## src/rtl/fabric_config_loader.sv

```systemverilog
// rtl/fabric_config_loader.sv - walks every fabric configuration target, copies one ROM word
// per target onto the select/write-enable bus, then enables the fabric.
module fabric_config_loader #(
    parameter int N_TARGETS = 41,
    parameter int ADDR_W    = 6
) (
    input  logic              clock,
    input  logic              reset_n,
    input  logic              start,
    input  logic              abort,
    output logic              rom_en,
    output logic [ADDR_W-1:0] rom_addr,
    input  logic [31:0]       rom_data,
    output logic [ADDR_W-1:0] cfg_sel,
    output logic [32:0]       cfg_data,
    output logic              cfg_we,
    output logic              busy,
    output logic              done,
    output logic              fabric_en
);

    localparam logic [2:0] S_IDLE    = 3'd0;
    localparam logic [2:0] S_ISSUE   = 3'd1;
    localparam logic [2:0] S_CAPTURE = 3'd2;
    localparam logic [2:0] S_WRITE   = 3'd3;
    localparam logic [2:0] S_DONE    = 3'd4;

    localparam logic [ADDR_W-1:0] LAST_IDX = ADDR_W'(N_TARGETS - 1);
    localparam logic [ADDR_W-1:0] IDX_ONE  = ADDR_W'(1);

    logic [2:0]        state_q, state_d;
    logic [ADDR_W-1:0] idx_q, idx_d;
    logic [ADDR_W-1:0] cfg_sel_q, cfg_sel_d;
    logic [32:0]       cfg_data_q, cfg_data_d;
    logic              fabric_en_q, fabric_en_d;

    always_comb begin
        state_d     = state_q;
        idx_d       = idx_q;
        cfg_sel_d   = cfg_sel_q;
        cfg_data_d  = cfg_data_q;
        fabric_en_d = fabric_en_q;
        case (state_q)
            S_IDLE: begin
                // A new pass always disables the fabric until every target is rewritten.
                if (start) begin
                    state_d     = S_ISSUE;
                    idx_d       = '0;
                    fabric_en_d = 1'b0;
                end
            end
            S_ISSUE: begin
                state_d = abort ? S_IDLE : S_CAPTURE;
            end
            S_CAPTURE: begin
                if (abort) begin
                    state_d = S_IDLE;
                end else begin
                    state_d    = S_WRITE;
                    cfg_data_d = {1'b0, rom_data};
                    cfg_sel_d  = idx_q;
                end
            end
            S_WRITE: begin
                if (abort) begin
                    state_d = S_IDLE;
                end else if (idx_q == LAST_IDX) begin
                    state_d = S_DONE;
                end else begin
                    state_d = S_ISSUE;
                    idx_d   = idx_q + IDX_ONE;
                end
            end
            S_DONE: begin
                state_d     = S_IDLE;
                fabric_en_d = 1'b1;
            end
            default: begin
                state_d = S_IDLE;
            end
        endcase
    end

    always_ff @(posedge clock or negedge reset_n) begin
        if (!reset_n) begin
            state_q     <= S_IDLE;
            idx_q       <= '0;
            cfg_sel_q   <= '0;
            cfg_data_q  <= '0;
            fabric_en_q <= 1'b0;
        end else begin
            state_q     <= state_d;
            idx_q       <= idx_d;
            cfg_sel_q   <= cfg_sel_d;
            cfg_data_q  <= cfg_data_d;
            fabric_en_q <= fabric_en_d;
        end
    end

    // Strobes decode straight from state so an asynchronous reset clears them at once.
    assign rom_en    = (state_q == S_ISSUE);
    assign rom_addr  = idx_q;
    assign cfg_we    = (state_q == S_WRITE);
    assign busy      = (state_q == S_ISSUE) || (state_q == S_CAPTURE) || (state_q == S_WRITE);
    assign done      = (state_q == S_DONE);
    assign cfg_sel   = cfg_sel_q;
    assign cfg_data  = cfg_data_q;
    assign fabric_en = fabric_en_q;

endmodule

```

## config.mk

```make
export PLATFORM = ihp-sg13g2
export DESIGN_NAME = fabric_config_loader
export DESIGN_NICKNAME = d
export VERILOG_FILES = /design/src/rtl/fabric_config_loader.sv
export SDC_FILE = /design/constraint.sdc
export NUM_CORES = 1
export LEC_CHECK = 0
export BUFFER_PORTS_ARGS = -buffer_cell sg13g2_buf_4
export CAP_MARGIN = 40
export CORE_MARGIN = 30
export CORE_UTILIZATION = 30
export CTS_CLUSTER_SIZE = 7
export DETAILED_ROUTE_END_ITERATION = 10
export PLACE_DENSITY_LB_ADDON = 0.15
export SLEW_MARGIN = 5
export SYNTH_ARGS = -nofsm -noshare
export SYNTH_HDL_FRONTEND = slang
export SYNTH_SLANG_ARGS = --single-unit
```

## constraint.sdc

```tcl
create_clock -name clock -period 0.85 [get_ports clock]
set_input_delay 0.085 -clock clock [delete_from_list [all_inputs] [get_ports clock]]
set_output_delay 0.085 -clock clock [all_outputs]
set_load 0.1 [all_outputs]
```

==> run metrics, run 1 <==
DIE HEIGHT=171 µm; Die ar.=29300 µm²; initial antenna violation count=0; first-pass GRT wire length=13.2 mm; Cell Rows=29; WL final=9.22 mm; post-synthesis mux area share=around 18%; largest family of logic cells by synthesized area=multiplexers; failing checks=negative setup slack; commonest non-fill, non-tap cell in the layout=buf_4; max cap viols=0; Max VDD drop=28900 µV; WS Path Type=reg2out; Slew @ Worst Pin=0.188 ns; Design Area, Final=6170 µm²; xor and xnor area share after synthesis=less than 1%; I/O Buffers=84; clock skew after layout=0.00677 ns; Period Utilization, post-route=114%; clk buf depth=2; later-pin clock latency in the skew report=0.23 ns; Max Freq=around 1000 MHz; Final WS setup=-0.118 ns; core footprint=around 12000 µm²; CP max FO=4; via count=approximately 1600; die span in x=171 µm; ANT nets after route=0; Tightest Hold Check Type=in2reg; Synth Instances=155; Sink Count=48; Rel. slew slack=92.5%; startpoint class of the critical path=flop; Area growth syn-to-layout=66.3%; vias per std cell=between 5 and 6; fin nets=about 340; Ports=86; Residual DRC=0; Fin Hold WS=0.0394 ns; Reg power frac=37.7%; flops & latches, synth=48; DR pass1 iterations=4; syn_nets=191; vias in the first global route=1796; Psw=5080 µW; max-fanout violation count=0; placed cell area=5250 µm²; Compound-Gate Fraction of Synth Area=under 10%; CP Capture Type=output port; CTS clk-pin slew, worst paths=0.05 ns; Tot Pwr=12400 µW; post-synthesis simple-gate area fraction=9.49%; WL per Instance=30.1 µm; fin crit period=slightly below 1 ns; distinct cell type count after synthesis=24; largest net degree at the start of global routing=9; ANT cells=0; sw frac=41.0%; data required time of the worst path=0.76 ns; H-tree depth=3; CP Data Arrival Time=about 0.88 ns; GPL Wtd Cong=0.556; Layout Utilization=50.8%; RSZ-0062 raised after global routing=yes; hpwl dp=7.47 mm; leakage=approximately 0.44 µW; dominant synthesized flop cell=dfrbpq_1; GRT Resource Usage Total=4.26%; Final Hold Viols=0; CTS Buf Count=9; CTS root buf=buf_4; Remaining Overflow, GRT=0; setup total negative slack=-3.67 ns; # Taps=0; # setup viols final=48; most frequent cells in the layout=buf_4 (90), dfrbpq_1 (40), buf_1 (39); Mapped Avg Cell Area=~24 µm²; count of final max-slew check failures=0; sequential share of the synthesized area=63.4%; pwr dens=2010 nW/µm²; status=complete, but fails checks; CTS tree=built; Combinational Power Share=54.3%; initial core utilization=30.5%; Syn Std Cell Area=3710 µm²; initial drt markers=48; share of cells above drive strength 1=46.1%; clock share of power=7.9%; yosys warns=1; internal power=7320 µW
layout make-up:
type	count	area [µm²]
clock buffer	16	181
fill	664	5990
inverter	7	39.9
multi-input combinational	91	1220
sequential	48	2370
tie	1	7.26
timing repair buffer	143	2360
cell usage after synthesis, types with 3 or more instances:
cell | number | area share (%)
mux2_1 | 36 | 18
nand4_1 | 3 | 0.88
nand2_1 | 7 | 1.4
o21ai_1 | 6 | 1.5
dfrbpq_1 | 48 | 63
nand3_1 | 7 | 1.7
buf_8 | 3 | 1.9
and2_1 | 5 | 1.2
nor2_1 | 7 | 1.4
nand3b_1 | 3 | 1.0
a221oi_1 | 3 | 1.2
inv_1 | 7 | 1.0
logic make-up (layout without fill, tap and decap cells):
kind of cell    Yosys count  after routing
flops                    48             48
simple gates             39             39
mux                      36             36
buf+inv                  15            166
compound gates           14             14
xor+xnor                  2              2
other cells               1              1
flip-flops by register name (all words and copies together), names as in the netlist:
name	count
state_q	3
cfg_sel	6
cfg_data	32
rom_addr	6
fabric_en	1
worst max-delay path, stage by stage (launching register included):
cell and delay (ns):
dfrbpq_2 0.20, nor2b_2 0.12, buf_8 0.09, and2_2 0.14, buf_16 0.10
power by group through the flow:
stage          combinational, µW  sequential (µW)  clock, µW
2_1_floorplan               1260             7700          0
3_3_place_gp                5970             4720          0
3_5_place_dp                5970             4720          0
4_1_cts                     6490             4680       1020
5_1_grt                     6970             4750       1100
6_report                    6740             4680        984
path summary, 6_finish.rpt:
kind	from	end	slack, ns	depth (start not counted)
setup / recovery	state_q[0]$_DFFE_PN0P_	cfg_we	-0.12	4
hold / removal	rom_data[14]	cfg_data[14]$_DFFE_PN0P_	0.04	2
setup reg to reg	state_q[1]$_DFFE_PN0P_	cfg_data[6]$_DFFE_PN0P_	-0.09	6
hold reg to reg	cfg_sel[2]$_DFFE_PN0P_	cfg_sel[2]$_DFFE_PN0P_	0.29	2
max in group asynchronous	reset_n	cfg_data[10]$_DFFE_PN0P_	0.49	3
min in group asynchronous	reset_n	cfg_data[1]$_DFFE_PN0P_	0.07	1
through the flow:
step	setup slack [ns]	std cells
6_report	-0.118	306
5_1_grt	-0.176	306
4_1_cts	-0.134	305
3_5_place_dp	-0.0816	277
3_3_place_gp	-0.0749	277
2_1_floorplan	-0.183	155
per-layer routing:
| metal | wire length, µm | GRT usage, % | vias to the layer above |
|---|---|---|---|
| Metal1 | - | - | 875 |
| Metal2 | 4720 | 9.96 | 710 |
| Metal3 | 4440 | 7.33 | 8 |
| Metal4 | 54 | 0 | 0 |
| Metal5 | 0 | 0 | - |
repair_timing:
action,in CTS,in global routing
hold buffers,1,0
endpoints found under the hold margin,1,0
setup endpoints to repair,47,53
pin swaps,4,7
resized for setup,38,22
setup buffers,11,1
Power figures use the tool's default switching activity.
==> run 2: changes to the inputs <==
--- a/config.mk
+++ b/config.mk
@@ -5,6 +5,7 @@
 export SDC_FILE = /design/constraint.sdc
 export NUM_CORES = 1
 export LEC_CHECK = 0
+export ABC_CLOCK_PERIOD_IN_PS = 850
 export BUFFER_PORTS_ARGS = -buffer_cell sg13g2_buf_4
 export CAP_MARGIN = 40
 export CORE_MARGIN = 30
@@ -12,6 +13,7 @@
 export CTS_CLUSTER_SIZE = 7
 export DETAILED_ROUTE_END_ITERATION = 10
 export PLACE_DENSITY_LB_ADDON = 0.15
+export SETUP_SLACK_MARGIN = 0.05
 export SLEW_MARGIN = 5
 export SYNTH_ARGS = -nofsm -noshare
 export SYNTH_HDL_FRONTEND = slang
==> run 2 against run 1 <==
  * The run still ends with negative setup slack unresolved
  * Sequential share of layout area is 0.81 points higher
  * Combinational power is 1% lower
  * Register-to-register slack worse by 0.02 ns
  * Maximum frequency is 0.28% lower
  * Setup slack worse by 0.0027 ns
  * Die area stayed put
  * Non-clock buffer count is 3 lower
  * Via count hardly changed
  * Worst hold slack worse by 0.00089 ns
  * Sequential power hardly changed
  * Critical path type unchanged
  * Highest routed layer unchanged
==> run metrics, run 2 (synthesized netlist as in run 1, its figures left out) <==
most frequent cells in the layout=buf_4 (85), dfrbpq_1 (40), mux2_1 (36); Filler cells=between 600 and 700; count of final max-slew check failures=0; DR pass1 iterations=4; leakage=about 0.44 µW; Worst path top cell family by delay=buffers and inverters; max cap viols=0; crit-path max cell delay=around 0.2 ns; Post-Place Worst Slack=-0.0382 ns; share of cells above drive strength 1=47.4%; WL final=a little over 9 mm; initial antenna violation count=0; data required time of the worst path=between 0.7 and 0.8 ns; clk buf depth=2; Psw=5060 µW; Tot Pwr=12300 µW; Reg power frac=a little under two fifths; failing checks=negative setup slack; Period Utilization, post-route=114%; Tightest Hold Check Type=in2reg; later-pin clock latency in the skew report=0.23 ns; WL Metal3=a little over 4 mm; max reg flops=32; fin crit period=roughly 0.97 ns; CP max FO=4; ANT cells=0; Final Hold Viols=0; via count=1592; crit path max-delay cell type=dfrbpq_2; # Taps=0; Die ar.=29300 µm²; GPL Wtd Cong=roughly 0.52; Buf/Inv on CP=3; Remaining Overflow, GRT=0; CP Capture Type=output port; WL per Instance=around 31 µm; largest net degree at the start of global routing=9; Max VDD drop=18400 µV; status=complete, but fails checks; Rel. slew slack=90.7%; Metal2 Wirelength=just over 5 mm; Combinational Power Share=54.1%; Cell Rows=29; Final WS setup=-0.120 ns; die span in x=between 150 and 200 µm; I/O Buffers=84; GRT Resource Usage Total=under 10%; clock skew after layout=0.00427 ns; Max Freq=a little over 1000 MHz; ANT nets after route=0; Sink Count=48; # setup viols final=50; fin nets=between 300 and 400; max-fanout violation count=0; sw frac=about 40%; DIE HEIGHT=171 µm; Residual DRC=0; clock share of power=8.0%; CP Data Arrival Time=0.89 ns; top sig layer=Metal4; CTS clk-pin slew, worst paths=roughly 0.050 ns; first-pass GRT wire length=13.5 mm; initial core utilization=30.5%; critical-path cell list=buf_1 -> nor2_2 -> buf_2 -> and2_2 -> buf_16; vias in the first global route=1784; internal power=7240 µW; initial drt markers=41; vias per std cell=5.27; CTS tree=built; commonest non-fill, non-tap cell in the layout=buf_4; Area growth syn-to-layout=62.9%; setup total negative slack=-4.13 ns; Metal4 wire length=72 µm; RSZ-0062 raised after global routing=yes; hpwl dp=7.40 mm; Non-Filler Instances=302; Slew @ Worst Pin=0.233 ns; core footprint=12200 µm²; Layout Utilization=49.7%; pwr dens=2030 nW/µm²; startpoint class of the critical path=flop; H-tree depth=3; Ports=86; CTS Buf Count=9; CTS root buf=buf_4; WS Path Type=reg2out; dpl cells=about 270
[run 2: changes by cell type in the layout (fill, tap and decap cells not counted), moves of 3 or more]
cell / change
buf_8: +7
buf_16: -5
buf_2: +3
buf_4: -5
buf_1: -4
[run 2: metrics by stage]
| step | hold slack, ns | instance area (µm²) |
|---|---|---|
| 2_1_floorplan | 0.144 | 3770 |
| 3_3_place_gp | 0.229 | 5190 |
| 3_5_place_dp | 0.232 | 5190 |
| 4_1_cts | 0.0226 | 5930 |
| 5_1_grt | 0.00623 | 6040 |
| 6_report | 0.0385 | 6040 |
[run 2: layout make-up]
type	count	area, µm²	area share (%)
inverter	7	39.9	0.661
clock buffer	15	174	2.88
multi-input combinational	91	1230	20.3
sequential	48	2370	39.2
tie	1	7.26	0.120
timing repair buffer	140	2230	36.8
[run 2: routing by layer]
metal | vias up | track usage (%)
Metal5 | - | 0
Metal4 | 0 | 0
Metal3 | 13 | 6.66
Metal2 | 713 | 11.1
Metal1 | 866 | -
[run 2: worst paths after layout]
kind / start / endpoint / slack [ns] / cells after the start
worst max register to register: state_q[0]$_DFFE_PN0P_ / rom_addr[2]$_DFFE_PN0P_ / -0.11 / 7
worst min-delay path: rom_data[30] / cfg_data[30]$_DFFE_PN0P_ / 0.04 / 2
min in group asynchronous: reset_n / cfg_data[2]$_DFFE_PN0P_ / 0.07 / 1
worst min register to register: cfg_sel[3]$_DFFE_PN0P_ / cfg_sel[3]$_DFFE_PN0P_ / 0.29 / 2
worst max-delay path: state_q[0]$_DFFE_PN0P_ / done / -0.12 / 5
max in group asynchronous: reset_n / cfg_data[20]$_DFFE_PN0P_ / 0.48 / 2
[run 2: power groups by stage]
stage          clock network [µW]  logic [µW]  registers (µW)
2_1_floorplan                   0        1260            7700
3_3_place_gp                    0        5930            4720
3_5_place_dp                    0        5920            4730
4_1_cts                      1010        6610            4680
5_1_grt                      1090        6920            4760
6_report                      978        6650            4670
[run 2: what timing repair did]
item                                    4_1_cts  5_1_grt
cloned                                        0        0
hold endpoints to repair                      1        0
pin swaps                                    13        6
resized for setup                            50       13
hold buffers                                  1        0
setup buffers                                18        5
endpoints found under the setup margin       54       56
==> run 3: changes to the inputs <==
--- a/config.mk
+++ b/config.mk
@@ -9,7 +9,7 @@
 export BUFFER_PORTS_ARGS = -buffer_cell sg13g2_buf_4
 export CAP_MARGIN = 40
 export CORE_MARGIN = 30
-export CORE_UTILIZATION = 30
+export CORE_UTILIZATION = 44
 export CTS_CLUSTER_SIZE = 7
 export DETAILED_ROUTE_END_ITERATION = 10
 export PLACE_DENSITY_LB_ADDON = 0.15
==> run 3 against run 2 <==
  * The flow still finishes with violations (negative setup slack)
  * Die area is 21% lower
  * Clock-buffer cell count is 1 higher
  * Largest cell class unchanged
  * Total power is 1.2% lower
  * Non-clock buffer count is 1 higher
  * Largest power group unchanged
  * Sequential power hardly changed
  * Highest routed layer unchanged
  * Critical path type unchanged
  * Sequential share of layout area is 0.21 points higher
  * First-iteration DRC count is 120% higher
  * Utilization is 23 points higher
==> run metrics, run 3 (synthesized netlist as in run 1, its figures left out) <==
count of final max-slew check failures=0; hpwl dp=just over 7 mm; leakage=0.207 µW; cell mode on critical path=buf_2; share of cells above drive strength 1=between 40% and 50%; GPL Wtd Cong=0.554; crit path max-delay cell type=dfrbpq_2; die span in x=152 µm; H-tree depth=3; register area=2370 µm²; critical-path cell list=buf_2 -> nor2_2 -> buf_2 -> and2_2 -> buf_16; hold depth=2; Levels on crit path=5; first-pass GRT wire length=between 10 and 15 mm; CP Capture Type=output port; initial core utilization=44.8%; largest net degree at the start of global routing=9; commonest non-fill, non-tap cell in the layout=buf_4; ANT nets after route=0; crit-path max cell delay=roughly 0.2 ns; Hold Crit Start=rom_data[14]; initial antenna violation count=0; # Taps=0; worst r2r src=state_q[0]$_DFFE_PN0P_; RSZ-0062 raised after global routing=yes; CTS tree=built; setup slack, reg-to-reg=-0.10 ns; WL per Instance=28.9 µm; Remaining Overflow, GRT=0; CP max FO=4; data required time of the worst path=between 0.7 and 0.8 ns; footprint of the multi-input gates=1230 µm²; Worst path top cell family by delay=buffers and inverters; pwr dens=2020 nW/µm²; Die ar.=23000 µm²; max cap viols=0; failing checks=negative setup slack; CTS root buf=buf_4; DR pass1 iterations=4; setup total negative slack=-3.99 ns; Ports=86; status=complete, but fails checks; worst reg2reg path depth=6; WS Path Type=reg2out; vias per std cell=5.39; Filler cells=between 300 and 400; Hold Path Sink=cfg_data[14]$_DFFE_PN0P_; Non-Filler Instances=304; Final Hold Viols=0; # setup viols final=50; CTS Buf Count=9; placed cell area=5240 µm²; Rel. slew slack=90.9%; DIE HEIGHT=152 µm; I/O Buffers=84; clk buf depth=2; Tightest Hold Check Type=in2reg; Sink Count=48; Buf/Inv on CP=3; CP Data Arrival Time=between 0.8 and 0.9 ns; fin crit period=just under 1 ns; Residual DRC=0; ANT cells=0; WL final=8.78 mm; Design Area, Final=roughly 6000 µm²; Area growth syn-to-layout=62.0%; Slew @ Worst Pin=0.229 ns; dpl cells=272; Max Freq=1030 MHz; Max VDD drop=16700 µV; via count=1639; Period Utilization, post-route=114%; max reg flops=32; GRT Resource Usage Total=5.21%; vias in the first global route=1786; fin nets=335; CTS clk-pin slew, worst paths=about 0.050 ns; clock skew after layout=0.00579 ns; worst r2r dst=cfg_data[12]$_DFFE_PN0P_; max-fanout violation count=0; Cell Rows=24; later-pin clock latency in the skew report=0.23 ns; startpoint class of the critical path=flop; Final WS setup=-0.122 ns; initial drt markers=92; most frequent cells in the layout=buf_4 (87), dfrbpq_1 (40), mux2_1 (36), buf_1 (36), buf_8 (14); core footprint=8270 µm²
run 3: stage by stage:
stage	utilization, %	worst slack (ns)	power (µW)	hold WS (ns)
3_3_place_gp	63.4	-0.0573	10700	0.231
6_report	72.6	-0.122	12200	0.0447
3_5_place_dp	63.4	-0.0787	10700	0.231
4_1_cts	71.1	-0.114	12200	0.0321
2_1_floorplan	-	-0.183	8960	0.144
5_1_grt	72.6	-0.184	12600	0.0195
run 3: timing repair:
action	CTS	global route
hold buffers	1	0
endpoints found under the hold margin	1	0
cloned	0	0
setup endpoints to repair	52	55
pin swaps	12	7
gates resized for setup	32	16
setup buffers	14	1
run 3: worst max path at each step:
stage	start	end	slack [ns]
2_1_floorplan	rom_addr[3]$_DFFE_PN0P_	rom_addr[1]$_DFFE_PN0P_	-0.18
3_3_place_gp	state_q[1]$_DFFE_PN0P_	cfg_data[18]$_DFFE_PN0P_	-0.06
3_5_place_dp	state_q[1]$_DFFE_PN0P_	cfg_data[18]$_DFFE_PN0P_	-0.08
4_1_cts	state_q[0]$_DFFE_PN0P_	done	-0.11
5_1_grt	state_q[1]$_DFFE_PN0P_	done	-0.18
6_report	state_q[1]$_DFFE_PN0P_	done	-0.12
run 3: power by group:
| group | total (µW) | internal, µW | switching (µW) |
|---|---|---|---|
| clock network | 974 | 482 | 492 |
| logic | 6490 | 2320 | 4170 |
| registers | 4690 | 4350 | 337 |
run 3: final cells by class:
cell class / instances / share of cell area [%]
clock buffers: 16 / 3.02
inverters: 7 / 0.634
multi-input cells: 91 / 20.4
flip-flops and latches: 48 / 39.4
tie cells: 1 / 0.121
repair buffers: 141 / 36.4
run 3: worst register-to-register path, delay by kind of cell, from the launching register on:
family	cells	stage delay, ns
flip-flops	1	0.20
multiplexers	1	0.13
AND/OR/NAND/NOR	1	0.15
buffers and inverters	4	0.36
run 3: layer usage:
metal	vias up	global-route usage (%)	routed length [µm]
Metal4	0	0	89
Metal1	870	-	-
Metal2	743	12.8	4810
Metal3	26	8.52	3880
Metal5	-	0	0
